File: config.mk
export PLATFORM = asap7
export DESIGN_NAME = rv32_scoreboard_flat
export DESIGN_NICKNAME = d
export VERILOG_FILES = /design/src/rtl/rv32_scoreboard_if.sv /design/src/rtl/rv32_scoreboard.sv /design/src/flat_wrapper.sv
export SDC_FILE = /design/constraint.sdc
export NUM_CORES = 1
export LEC_CHECK = 0
export ABC_AREA = 1
export BUFFER_PORTS_ARGS = -buffer_cell BUFx4_ASAP7_75t_R
export CORE_AREA = 1 1 18.2 18.4
export CORNER = TC
export DETAILED_ROUTE_END_ITERATION = 10
export DIE_AREA = 0 0 19.2 19.4
export PLACE_DENSITY_LB_ADDON = 0.1
export SLEW_MARGIN = 5
export SYNTH_ARGS = -nofsm -noshare
export SYNTH_HDL_FRONTEND = slang
export SYNTH_SLANG_ARGS = --single-unit
export TNS_END_PERCENT = 10
File: constraint.sdc
# times in ps, capacitances in fF
create_clock -name clk -period 370 [get_ports clk]
set_input_delay 74 -clock clk [delete_from_list [all_inputs] [get_ports clk]]
set_output_delay 74 -clock clk [all_outputs]
set_load 1 [all_outputs]
File: src/rtl/rv32_scoreboard_if.sv
// Issue/retire bundle between decode, writeback and the register-write scoreboard.
// The slave side is the scoreboard; the master side is the pipeline driving it.
interface rv32_scoreboard_if;
    logic       stall_in;
    logic       flush_in;
    logic       issue_valid_in;
    logic [4:0] rs1_in;
    logic       rs1_read_in;
    logic [4:0] rs2_in;
    logic       rs2_read_in;
    logic [4:0] rd_in;
    logic       rd_write_in;
    logic       retire_valid_in;
    logic [4:0] retire_rd_in;
    logic       hazard_out;
    logic       issue_ready_out;
    logic       idle_out;
    logic       error_out;

    modport slave (
        input  stall_in, flush_in, issue_valid_in,
        input  rs1_in, rs1_read_in, rs2_in, rs2_read_in, rd_in, rd_write_in,
        input  retire_valid_in, retire_rd_in,
        output hazard_out, issue_ready_out, idle_out, error_out
    );

    modport master (
        output stall_in, flush_in, issue_valid_in,
        output rs1_in, rs1_read_in, rs2_in, rs2_read_in, rd_in, rd_write_in,
        output retire_valid_in, retire_rd_in,
        input  hazard_out, issue_ready_out, idle_out, error_out
    );
endinterface

File: src/rtl/rv32_scoreboard.sv
// Register-write scoreboard: one saturating in-flight counter per architectural
// register, holding issue on pending sources or a saturated destination.
module rv32_scoreboard #(
    parameter int COUNT_WIDTH = 2
) (
    input  logic               clk,
    input  logic               reset_n,
    rv32_scoreboard_if.slave   sb
);

    localparam logic [COUNT_WIDTH-1:0] CountMax = '1;
    localparam logic [COUNT_WIDTH-1:0] CountOne = COUNT_WIDTH'(1);

    logic [COUNT_WIDTH-1:0] countQ [32];
    logic [COUNT_WIDTH-1:0] countD [32];
    logic                   errorQ;
    logic                   errorD;

    logic rs1Busy;
    logic rs2Busy;
    logic rdFull;
    logic hazard;
    logic incEn;
    logic retEn;
    logic retUnderflow;
    logic anyBusy;

    // Hazard looks only at registered counts; a same-cycle retire does not bypass.
    always_comb begin
        rs1Busy = sb.rs1_read_in && (sb.rs1_in != 5'd0) && (countQ[sb.rs1_in] != '0);
        rs2Busy = sb.rs2_read_in && (sb.rs2_in != 5'd0) && (countQ[sb.rs2_in] != '0);
        rdFull  = sb.rd_write_in && (sb.rd_in  != 5'd0) && (countQ[sb.rd_in]  == CountMax);
        hazard  = rs1Busy || rs2Busy || rdFull;
        incEn   = sb.issue_valid_in && !hazard && !sb.stall_in && !sb.flush_in
                  && sb.rd_write_in && (sb.rd_in != 5'd0);
        retEn   = sb.retire_valid_in && (sb.retire_rd_in != 5'd0) && !sb.flush_in;
    end

    // An increment landing on the same register cancels the retire, so a retire
    // at count 0 is only an error when nothing is being issued to that register.
    always_comb begin
        retUnderflow = retEn && (countQ[sb.retire_rd_in] == '0)
                       && !(incEn && (sb.rd_in == sb.retire_rd_in));
        errorD       = errorQ || retUnderflow;
    end

    always_comb begin
        countD[0] = '0;
        for (int i = 1; i < 32; i++) begin
            logic incHere;
            logic decHere;
            incHere   = incEn && (sb.rd_in == 5'(i));
            decHere   = retEn && (sb.retire_rd_in == 5'(i));
            countD[i] = countQ[i];
            if (sb.flush_in) begin
                countD[i] = '0;
            end else if (incHere && !decHere) begin
                countD[i] = countQ[i] + CountOne;
            end else if (decHere && !incHere && (countQ[i] != '0)) begin
                countD[i] = countQ[i] - CountOne;
            end
        end
    end

    always_comb begin
        anyBusy = 1'b0;
        for (int i = 1; i < 32; i++) begin
            anyBusy = anyBusy || (countQ[i] != '0);
        end
    end

    always_ff @(posedge clk or negedge reset_n) begin
        if (!reset_n) begin
            for (int i = 0; i < 32; i++) begin
                countQ[i] <= '0;
            end
            errorQ <= 1'b0;
        end else begin
            for (int i = 0; i < 32; i++) begin
                countQ[i] <= countD[i];
            end
            errorQ <= errorD;
        end
    end

    assign sb.hazard_out      = hazard;
    assign sb.issue_ready_out = !hazard;
    assign sb.idle_out        = !anyBusy;
    assign sb.error_out       = errorQ;

endmodule
File: src/flat_wrapper.sv
// flat-port wrapper written by rule: the top's interface ports become plain ports
module rv32_scoreboard_flat 
#(
    parameter int COUNT_WIDTH = 2
)
  (clk, reset_n, sb_stall_in, sb_flush_in, sb_issue_valid_in, sb_rs1_in, sb_rs1_read_in, sb_rs2_in, sb_rs2_read_in, sb_rd_in, sb_rd_write_in, sb_retire_valid_in, sb_retire_rd_in, sb_hazard_out, sb_issue_ready_out, sb_idle_out, sb_error_out);
  rv32_scoreboard_if sb_i ();
  input  logic clk;
  input  logic reset_n;
  input wire logic [$bits(sb_i.stall_in)-1:0] sb_stall_in;
  input wire logic [$bits(sb_i.flush_in)-1:0] sb_flush_in;
  input wire logic [$bits(sb_i.issue_valid_in)-1:0] sb_issue_valid_in;
  input wire logic [$bits(sb_i.rs1_in)-1:0] sb_rs1_in;
  input wire logic [$bits(sb_i.rs1_read_in)-1:0] sb_rs1_read_in;
  input wire logic [$bits(sb_i.rs2_in)-1:0] sb_rs2_in;
  input wire logic [$bits(sb_i.rs2_read_in)-1:0] sb_rs2_read_in;
  input wire logic [$bits(sb_i.rd_in)-1:0] sb_rd_in;
  input wire logic [$bits(sb_i.rd_write_in)-1:0] sb_rd_write_in;
  input wire logic [$bits(sb_i.retire_valid_in)-1:0] sb_retire_valid_in;
  input wire logic [$bits(sb_i.retire_rd_in)-1:0] sb_retire_rd_in;
  output wire logic [$bits(sb_i.hazard_out)-1:0] sb_hazard_out;
  output wire logic [$bits(sb_i.issue_ready_out)-1:0] sb_issue_ready_out;
  output wire logic [$bits(sb_i.idle_out)-1:0] sb_idle_out;
  output wire logic [$bits(sb_i.error_out)-1:0] sb_error_out;
  assign sb_i.stall_in = sb_stall_in;
  assign sb_i.flush_in = sb_flush_in;
  assign sb_i.issue_valid_in = sb_issue_valid_in;
  assign sb_i.rs1_in = sb_rs1_in;
  assign sb_i.rs1_read_in = sb_rs1_read_in;
  assign sb_i.rs2_in = sb_rs2_in;
  assign sb_i.rs2_read_in = sb_rs2_read_in;
  assign sb_i.rd_in = sb_rd_in;
  assign sb_i.rd_write_in = sb_rd_write_in;
  assign sb_i.retire_valid_in = sb_retire_valid_in;
  assign sb_i.retire_rd_in = sb_retire_rd_in;
  assign sb_hazard_out = sb_i.hazard_out;
  assign sb_issue_ready_out = sb_i.issue_ready_out;
  assign sb_idle_out = sb_i.idle_out;
  assign sb_error_out = sb_i.error_out;
  rv32_scoreboard #(.COUNT_WIDTH(COUNT_WIDTH)) u_core (.clk(clk), .reset_n(reset_n), .sb(sb_i));
endmodule
==> flow_summary.yaml, run 1 <==
run_status:
  status: "complete, but fails checks"
  violations: "setup timing"
global_route:
  grt_use_total: 0.121
  overflow: 0
  first_global_vias: 10248
  grt_max_degree: 64
  grt_pass1_wl_mm: 5.54
worst_setup_path:
  end_kind: "output port"
  cp_top_family: "buffers and inverters"
  crit_buf_inv: 5
  cpPeakStageDelay_ps: 78
  crit_required_ps: 296
  crit_chain: "BUFx3 > NOR2x1 > INVx1 > AOI21x1 > NAND2x1 > AOI21x1 > NOR2x1 > BUFx3 > OAI22x1 > NOR2x2 > INVx2 > BUFx6f"
  rrSetupSlack_ps: -58
  path_class: "reg2out"
  worstPathArrival_ps: 360
  r2r-start: "u_core.countQ[11]"
  worstPathMaxFanout: 3
  start_kind: "flip-flop"
  crit_slowest_cell: "DFFASRHQNx1"
  reg2reg_to: "u_core.countQ[60]"
  reg2reg_depth: 19
cells_and_area:
  fill_cells: 1712
  fin_nets: 1520
  syn_to_final_growth_pct: 25.6
  drive_gt1_frac: 0.328
  diodes: 0
route:
  antenna_left: 0
  num_vias: 11096
  m2Wirelength_mm: 1.37
  dr.pass1.iters: 4
  drt_iter0_markers: 165
  route.m3.wl_mm: 1.90
  totalWireLength_mm: 3.64
  vias_per_cell: 6.83
  wl_m4_um: 316
  drc_errors: 0
  wl_per_cell_um: 2.24
timing:
  timing.hold.ws_ps: 32.8
  timing.fmax_mhz: 2300
  worstMarginPinSlew_ps: 210
  fin_crit_sh: 1.17
  rsz0062_at_grt: "true"
  final-setup-viol-count: 66
  finalClockSkew_ps: 5.67
  worst_slack_ps: -63.9
  finalMaxSlewViolations: 0
  max_slew_margin: 0.345
  hold_viol: 0
  period_minus_slack_ps: 434
job:
  maxCapViolations: 0
logic_synthesis:
  ys_types: 39
  yosysTopAreaCell: "DFFASRHQNx1"
  syn_area_um2: 131
  yosys.cell_count.top_type: "INVx1"
  synth_ff_type: "DFFASRHQNx1"
  synth_common_cells: "INVx1 (175), NAND2x1 (169), OAI21x1 (161)"
  synth_seq_cells: 63
  synth_area_per_cell_um2: 0.112
  synth_cells: 1172
  synth_seq_area_share: 0.183
  synthArstFlopShare: 1.00
  synth_top_area_share: 0.183
  synth.area.top_cells: "DFFASRHQNx1 (18%), OAI21x1 (14%), NAND2x1 (11%)"
  ys.warnings.count: 1
die:
  fp.dieH_um: 19.4
  core_um2: 297
  die_x_um: 19.2
  rows: 64
  start_util: 0.441
  io_pins: 33
  dieArea_um2: 372
cts:
  cts_tree: "done"
  clkTransAtPathRegs_ps: 24
  root_buffer: "BUFx4"
  cts.htree.levels: 3
  cts_buffer_depth: 2
  clock_sinks: 63
  clk_latency_ps: 67
  cts_made_buffers: 9
min_path:
  hp-class: "in2async"
placement:
  gp_congestion: 0.642
  dpl.hpwl_mm: 2.93
  port_buffers: 32
  place_ws_ps: -80.9
power_and_ir_drop:
  p_leak_nw: 139
  powerDensity_nw_per_um2: 4770
  ir_drop_mv: 1.47
## metrics by stage
stage          utilization  cells  area (um2)  power [mW]  setup TNS [ps]
6_report             0.553   1624         164       0.783           -2813
5_1_grt              0.553   1624         164       0.812           -3761
4_1_cts              0.552   1622         164       0.783           -2935
3_5_place_dp         0.535   1585         159       0.609           -4269
3_3_place_gp         0.535   1585         159       0.608           -3938
2_1_floorplan            -   1234         134       0.472           -1618
## kinds of logic (layout without fill, tap and decap cells)
kind of cell | Yosys count | in the layout | share of synthesized area
compound gates | 287 | 287 | 0.258
xor+xnor | 33 | 33 | 0.0405
buf+inv | 233 | 495 | 0.104
other cells | 1 | 63 | 0.000334
flops | 63 | 63 | 0.183
simple gates | 555 | 555 | 0.415
## registers in the layout (all words and copies together) (netlist names)
signal	cells
u_core.sb.error_out	1
u_core.countQ	62
## metal layers
| layer | GRT usage | share of wire |
|---|---|---|
| M5 | 0.0202 | 0.015 |
| M7 | 0 | 0 |
| M2 | 0.275 | 0.38 |
| M6 | 0 | 0 |
| M3 | 0.261 | 0.52 |
| M4 | 0.0261 | 0.087 |
## worst max-delay path by stage
stage	from	to	slack, ps	depth (start not counted)
global route	u_core.countQ[11]	sb_hazard_out	-78	12
floorplan	sb_rs2_in[0]	u_core.countQ[60]	-33	18
finish	u_core.countQ[7]	sb_hazard_out	-64	12
CTS	u_core.countQ[11]	sb_hazard_out	-70	12
global placement	sb_rd_in[0]	u_core.countQ[6]	-75	18
detailed placement	sb_rd_in[0]	u_core.countQ[6]	-81	18
## power by group
part           switching, mW  internal, mW  total, mW
logic                  0.244         0.195      0.439
clock network         0.0821        0.0802      0.162
registers             0.0168         0.165      0.182
## final cells by class
cell class              instances  area (um2)  area share
clock buffers                  14        1.62     0.00986
clock inverters                 2       0.146    0.000888
flip-flops and latches         63        23.9       0.145
multi-input cells             875        94.5       0.575
well taps                     128        3.73      0.0227
repair buffers                296        29.0       0.177
inverters                     183        8.59      0.0523
tie cells                      63        2.76      0.0168
## cell usage in the layout, fill, tap and decap left out, types with 6 or more instances in the layout
cell type    count
OR4x1           15
AO21x1           6
AND2x2          49
BUFx4           39
AO22x1          14
AOI21x1         87
NOR2x1         132
AND3x1          61
OR2x2            9
NOR3x1          30
INVx2           17
OA21x2           8
OAI22x1          7
NAND2x2         17
TIEHIx1         63
AND2x4          13
NAND3x1         14
NAND2x1        158
OR3x1           24
BUFx3          230
BUFx6f          32
INVx1          161
OAI21x1        161
NOR2x2          25
XOR2x2          31
DFFASRHQNx1     63
## repair_timing
action                                  in CTS  in global routing
pin swaps                                   15                 22
endpoints found under the setup margin      66                 66
setup buffers                               17                  4
gates cloned                                 4                  0
hold buffers                                 0                  0
gates resized for setup                     19                 14
Power figures use the tool's default switching activity.
==> run 2, diff against run 1 <==
Clock period 370 ps to 488 ps, I/O delays scaled along.
==> flow_summary.yaml, run 2 (synthesis results as in run 1) <==
route:
  route.m3.wl_mm: 1.69
  drc_errors: 0
  wl_per_cell_um: 2.37
  vias_per_cell: 7.13
  wl_m4_um: 280
  m2Wirelength_mm: 1.39
  totalWireLength_mm: 3.41
  num_vias: 10252
  drt_iter0_markers: 153
  dr.pass1.iters: 6
  antenna_left: 0
worst_setup_path:
  crit_slowest_cell: "BUFx4"
  path_class: "in2out"
  worstPathArrival_ps: 378
  rrSetupSlack_ps: 43
  crit_required_ps: 390
  end_kind: "output port"
  crit_buf_inv: 4
  cp_top_family: "simple AND/OR/NAND/NOR gates"
  cpPeakStageDelay_ps: 31
  crit_chain: "BUFx4 > BUFx4f > AND2x2 > NAND2x1 > NAND2x1 > OAI21x1 > NAND2x1 > OAI21x1 > NAND2x1 > NAND2x1 > NOR2x1 > NOR2x2 > INVx1 > BUFx4"
  start_kind: "input port"
  worstPathMaxFanout: 8
  critPathMostFrequentCell: "NAND2x1"
cells_and_area:
  largest_register: "u_core.countQ"
  syn_to_final_growth_pct: 11.1
  largest_reg_flops: 62
  drive_gt1_frac: 0.216
  layout_common_cells: "INVx1 (172), NAND2x1 (161), OAI21x1 (161)"
  layout_commonest_cell: "INVx1"
  fin_nets: 1334
  diodes: 0
  finalNonFillerCells: 1438
power_and_ir_drop:
  powerDensity_nw_per_um2: 3700
  ir_drop_mv: 1.42
  p_leak_nw: 108
run_status:
  status: "finished clean"
placement:
  dpl.cell_count: 1412
  dpl.hpwl_mm: 2.70
  port_buffers: 32
  gp_congestion: 0.595
global_route:
  overflow: 0
  grt_pass1_wl_mm: 5.15
  grt_max_degree: 64
  first_global_vias: 9154
  grt_use_total: 0.113
die:
  rows: 64
  start_util: 0.441
  die_x_um: 19.2
  core_um2: 297
  dieArea_um2: 372
  fp.dieH_um: 19.4
  io_pins: 33
cts:
  cts_buffer_depth: 2
  clk_latency_ps: 66
  cts_tree: "done"
  clkTransAtPathRegs_ps: 23
  cts_made_buffers: 9
  clock_sinks: 63
  root_buffer: "BUFx4"
  cts.htree.levels: 3
timing:
  max_slew_margin: 0.395
  timing.fmax_mhz: 2100
  worstMarginPinSlew_ps: 193
  finalClockSkew_ps: 4.63
  fin_crit_sh: 0.975
  period_minus_slack_ps: 476
  finalMaxSlewViolations: 0
  final-setup-viol-count: 0
  hold_viol: 0
  tns_ps: 0
  rsz0062_at_grt: "false"
job:
  maxCapViolations: 0
min_path:
  hp-class: "in2async"
-- run 2: metrics by stage --
stage               hold slack [ps]  utilization  cell area, um2  setup slack (ps)  total power, mW
CTS                            57.8        0.484             144              3.36            0.533
global placement               66.2        0.478             142              4.15            0.410
detailed placement             66.7        0.478             142             0.769            0.411
global route                   54.3        0.490             145             0.373            0.558
finish                         55.1        0.490             145              12.3            0.537
floorplan                      62.4            -             133              52.2            0.358
-- run 2: area by class of cell --
cell class | count | area [um2]
multi-input combinational | 875 | 93.7
timing repair buffer | 110 | 10.9
clock inverter | 2 | 0.146
sequential | 63 | 23.9
clock buffer | 14 | 1.62
tap | 128 | 3.73
fill | 1760 | 151
inverter | 183 | 8.57
tie | 63 | 2.76
-- run 2: worst paths after layout --
| check | start | endpoint | cells after the start |
|---|---|---|---|
| worst max-delay path | sb_rd_in[0] | sb_hazard_out | 14 |
| worst min-delay path | reset_n | u_core.countQ[20] | 1 |
| worst max register to register | u_core.countQ[6] | u_core.countQ[0] | 15 |
| worst min register to register | u_core.countQ[46] | u_core.countQ[46] | 1 |
| max in group asynchronous | reset_n | u_core.countQ[11] | 1 |
| min in group clk | u_core.countQ[46] | u_core.countQ[46] | 1 |
-- run 2: power by group --
| group | leakage, nW | internal [mW] | switching, mW |
|---|---|---|---|
| clock network | 2.15 | 0.0608 | 0.0613 |
| registers | 10.1 | 0.125 | 0.0193 |
| logic | 95.4 | 0.103 | 0.167 |
-- run 2: layer usage --
metal  global-route usage  share of wire  vias up
M1                      -              -     3977
M5                 0.0178          0.014        0
M7                      0              0        -
M3                  0.228           0.50      465
M4                 0.0223          0.082       37
M6                      0              0        0
M2                  0.277           0.41     5773
-- run 2: what timing repair did --
| item | in CTS | in global routing |
|---|---|---|
| hold buffers | 0 | 0 |
| setup buffers | 0 | 10 |
| setup endpoints to repair | 0 | 2 |
| resized for setup | 0 | 12 |
==> run 3, diff against run 2 <==
Settings changed: BUFFER_PORTS_ARGS -buffer_cell BUFx4_ASAP7_75t_R to -buffer_cell BUFx2_ASAP7_75t_R, CTS_CLUSTER_DIAMETER set to 25.
==> flow_summary.yaml, run 3 (synthesis results as in run 1) <==
cells_and_area:
  fill_cells: 1749
  fin_nets: 1338
  finalNonFillerCells: 1442
  largest_reg_flops: 62
  syn_to_final_growth_pct: 10.9
  layout_commonest_cell: "INVx1"
  fin_area_um2: 145
  diodes: 0
  layout_common_cells: "INVx1 (174), NAND2x1 (167), OAI21x1 (161)"
  drive_gt1_frac: 0.212
  fin_util: 0.489
  largest_register: "u_core.countQ"
cts:
  cts_tree: "done"
  root_buffer: "BUFx4"
  post-cts-setup-buffers: 0
  cts_hold_buf: 0
  clock_sinks: 63
  cts_buffer_depth: 2
  cts_made_buffers: 9
  cts.htree.levels: 3
  clk_latency_ps: 66
  clkTransAtPathRegs_ps: 23
global_route:
  grt_pass1_wl_mm: 5.23
  overflow: 0
  grt_max_degree: 44
  first_global_vias: 9266
  grt_use_total: 0.114
timing:
  hold_viol: 0
  final-setup-viol-count: 0
  period_minus_slack_ps: 476
  rsz0062_at_grt: "false"
  timing.fmax_mhz: 2100
  worstMarginPinSlew_ps: 197
  max_slew_margin: 0.384
  finalClockSkew_ps: 4.65
  tns_ps: 0
  fin_crit_sh: 0.975
  finalMaxSlewViolations: 0
  worst_slack_ps: 12.1
die:
  fp.dieH_um: 19.4
  rows: 64
  core_um2: 297
  start_util: 0.441
  dieArea_um2: 372
  io_pins: 33
  die_x_um: 19.2
worst_setup_path:
  path_class: "in2out"
  crit_chain: "BUFx2 > BUFx6f > BUFx6f > NOR2x1 > INVx1 > AOI21x1 > OAI21x1 > NAND2x1 > OAI21x1 > NAND2x1 > NAND2x1 > NOR2x1 > NOR2x2 > INVx1 > BUFx2"
  cpPeakStageDelay_ps: 32
  crit_slowest_cell: "BUFx6f"
  worstPathMaxFanout: 16
  crit_buf_inv: 6
  start_kind: "input port"
  end_kind: "output port"
  cp_top_family: "buffers and inverters"
  crit_required_ps: 390
  worstPathArrival_ps: 378
  critPathMostFrequentCell: "NAND2x1"
route:
  dr.pass1.iters: 4
  num_vias: 10276
  wl_per_cell_um: 2.40
  drc_errors: 0
  totalWireLength_mm: 3.46
  wl_m4_um: 261
  antenna_left: 0
  vias_per_cell: 7.13
  m2Wirelength_mm: 1.40
  drt_iter0_markers: 132
  route.m3.wl_mm: 1.75
placement:
  dpl.hpwl_mm: 2.78
  placed_cell_area_um2: 143
  port_buffers: 32
  place_ws_ps: 0.638
  dpl.cell_count: 1426
  gp_congestion: 0.603
power_and_ir_drop:
  clockPowerShare: 0.259
  p_leak_nw: 108
  seqPwrFrac: 0.261
  switching_share: 0.444
  combPwrFrac: 0.480
  p_int_uw: 307
  powerDensity_nw_per_um2: 3810
  power.switching_uw: 245
  ir_drop_mv: 1.04
min_path:
  hp-class: "in2async"
run_status:
  status: "finished clean"
job:
  maxCapViolations: 0
-- run 3: changes by cell type in the layout (fill, tap and decap cells not counted), moves of 3 or more --
| cell | before | now |
|---|---|---|
| BUFx3 | 64 | 59 |
| BUFx4 | 41 | 9 |
| BUFx6f | 13 | 23 |
| BUFx2 | 2 | 33 |
| NAND2x1 | 161 | 167 |
| NAND2x2 | 14 | 8 |
| BUFx10 | 1 | 4 |
-- run 3: final cells by class --
cell class | instances | area, um2 | area share
Multi-Input combinational cell | 875 | 93.3 | 0.643
Sequential cell | 63 | 23.9 | 0.165
Timing Repair Buffer | 114 | 10.8 | 0.0748
Inverter | 183 | 8.34 | 0.0575
Tap cell | 128 | 3.73 | 0.0257
Tie cell | 63 | 2.76 | 0.0190
Clock buffer | 16 | 2.16 | 0.0149
-- run 3: repair_timing --
item / 4_1_cts / 5_1_grt
hold endpoints to repair: 0 / 0
setup endpoints to repair: 0 / 1
resized for setup: 0 / 2
-- run 3: layer usage --
layer	track usage	vias up	share of wire
M6	0	0	0
M5	0.0169	0	0.013
M7	0	-	0
M2	0.275	5778	0.41
M1	-	3985	-
M4	0.0225	39	0.076
M3	0.238	474	0.51
-- run 3: worst paths after layout --
path / startpoint / endpoint / slack (ps) / cells after the start
setup / recovery: sb_rd_in[0] / sb_hazard_out / 12 / 15
hold / removal: reset_n / u_core.countQ[19] / 54 / 1
setup reg to reg: u_core.countQ[47] / u_core.countQ[6] / 55 / 16
hold reg to reg: u_core.countQ[18] / u_core.countQ[18] / 65 / 1
max in group asynchronous: reset_n / u_core.countQ[13] / 326 / 2
min in group clk: u_core.countQ[18] / u_core.countQ[18] / 65 / 1
-- run 3: worst reg2reg max path, stage delays in order, from the launching register on --
cell	delay, ps
DFFASRHQNx1	78
NAND2x1	50
AOI21x1	28
OAI21x1	13
AOI21x1	14
OAI21x1	16
NOR2x1	18
NOR2x1	14
NOR2x1	23
NAND3x2	34
BUFx6f	35
NOR2x1	20
INVx1	14
NOR2x1	19
INVx1	16
NAND2x1	11
OAI21x1	12
-- run 3: per-stage QoR --
stage               power [mW]  hold WS [ps]
floorplan                0.358          62.4
global placement         0.410          65.6
detailed placement       0.411          66.2
CTS                      0.554          56.1
global route             0.574          53.6
finish                   0.553          53.8
-- run 3: power groups by stage --
stage / logic, mW / registers [mW] / clock network (mW)
after global placement: 0.263 / 0.147 / 0
after global routing: 0.277 / 0.146 / 0.151
after CTS: 0.264 / 0.144 / 0.146
after detailed placement: 0.263 / 0.147 / 0
after floorplan: 0.213 / 0.145 / 0
final: 0.265 / 0.144 / 0.143
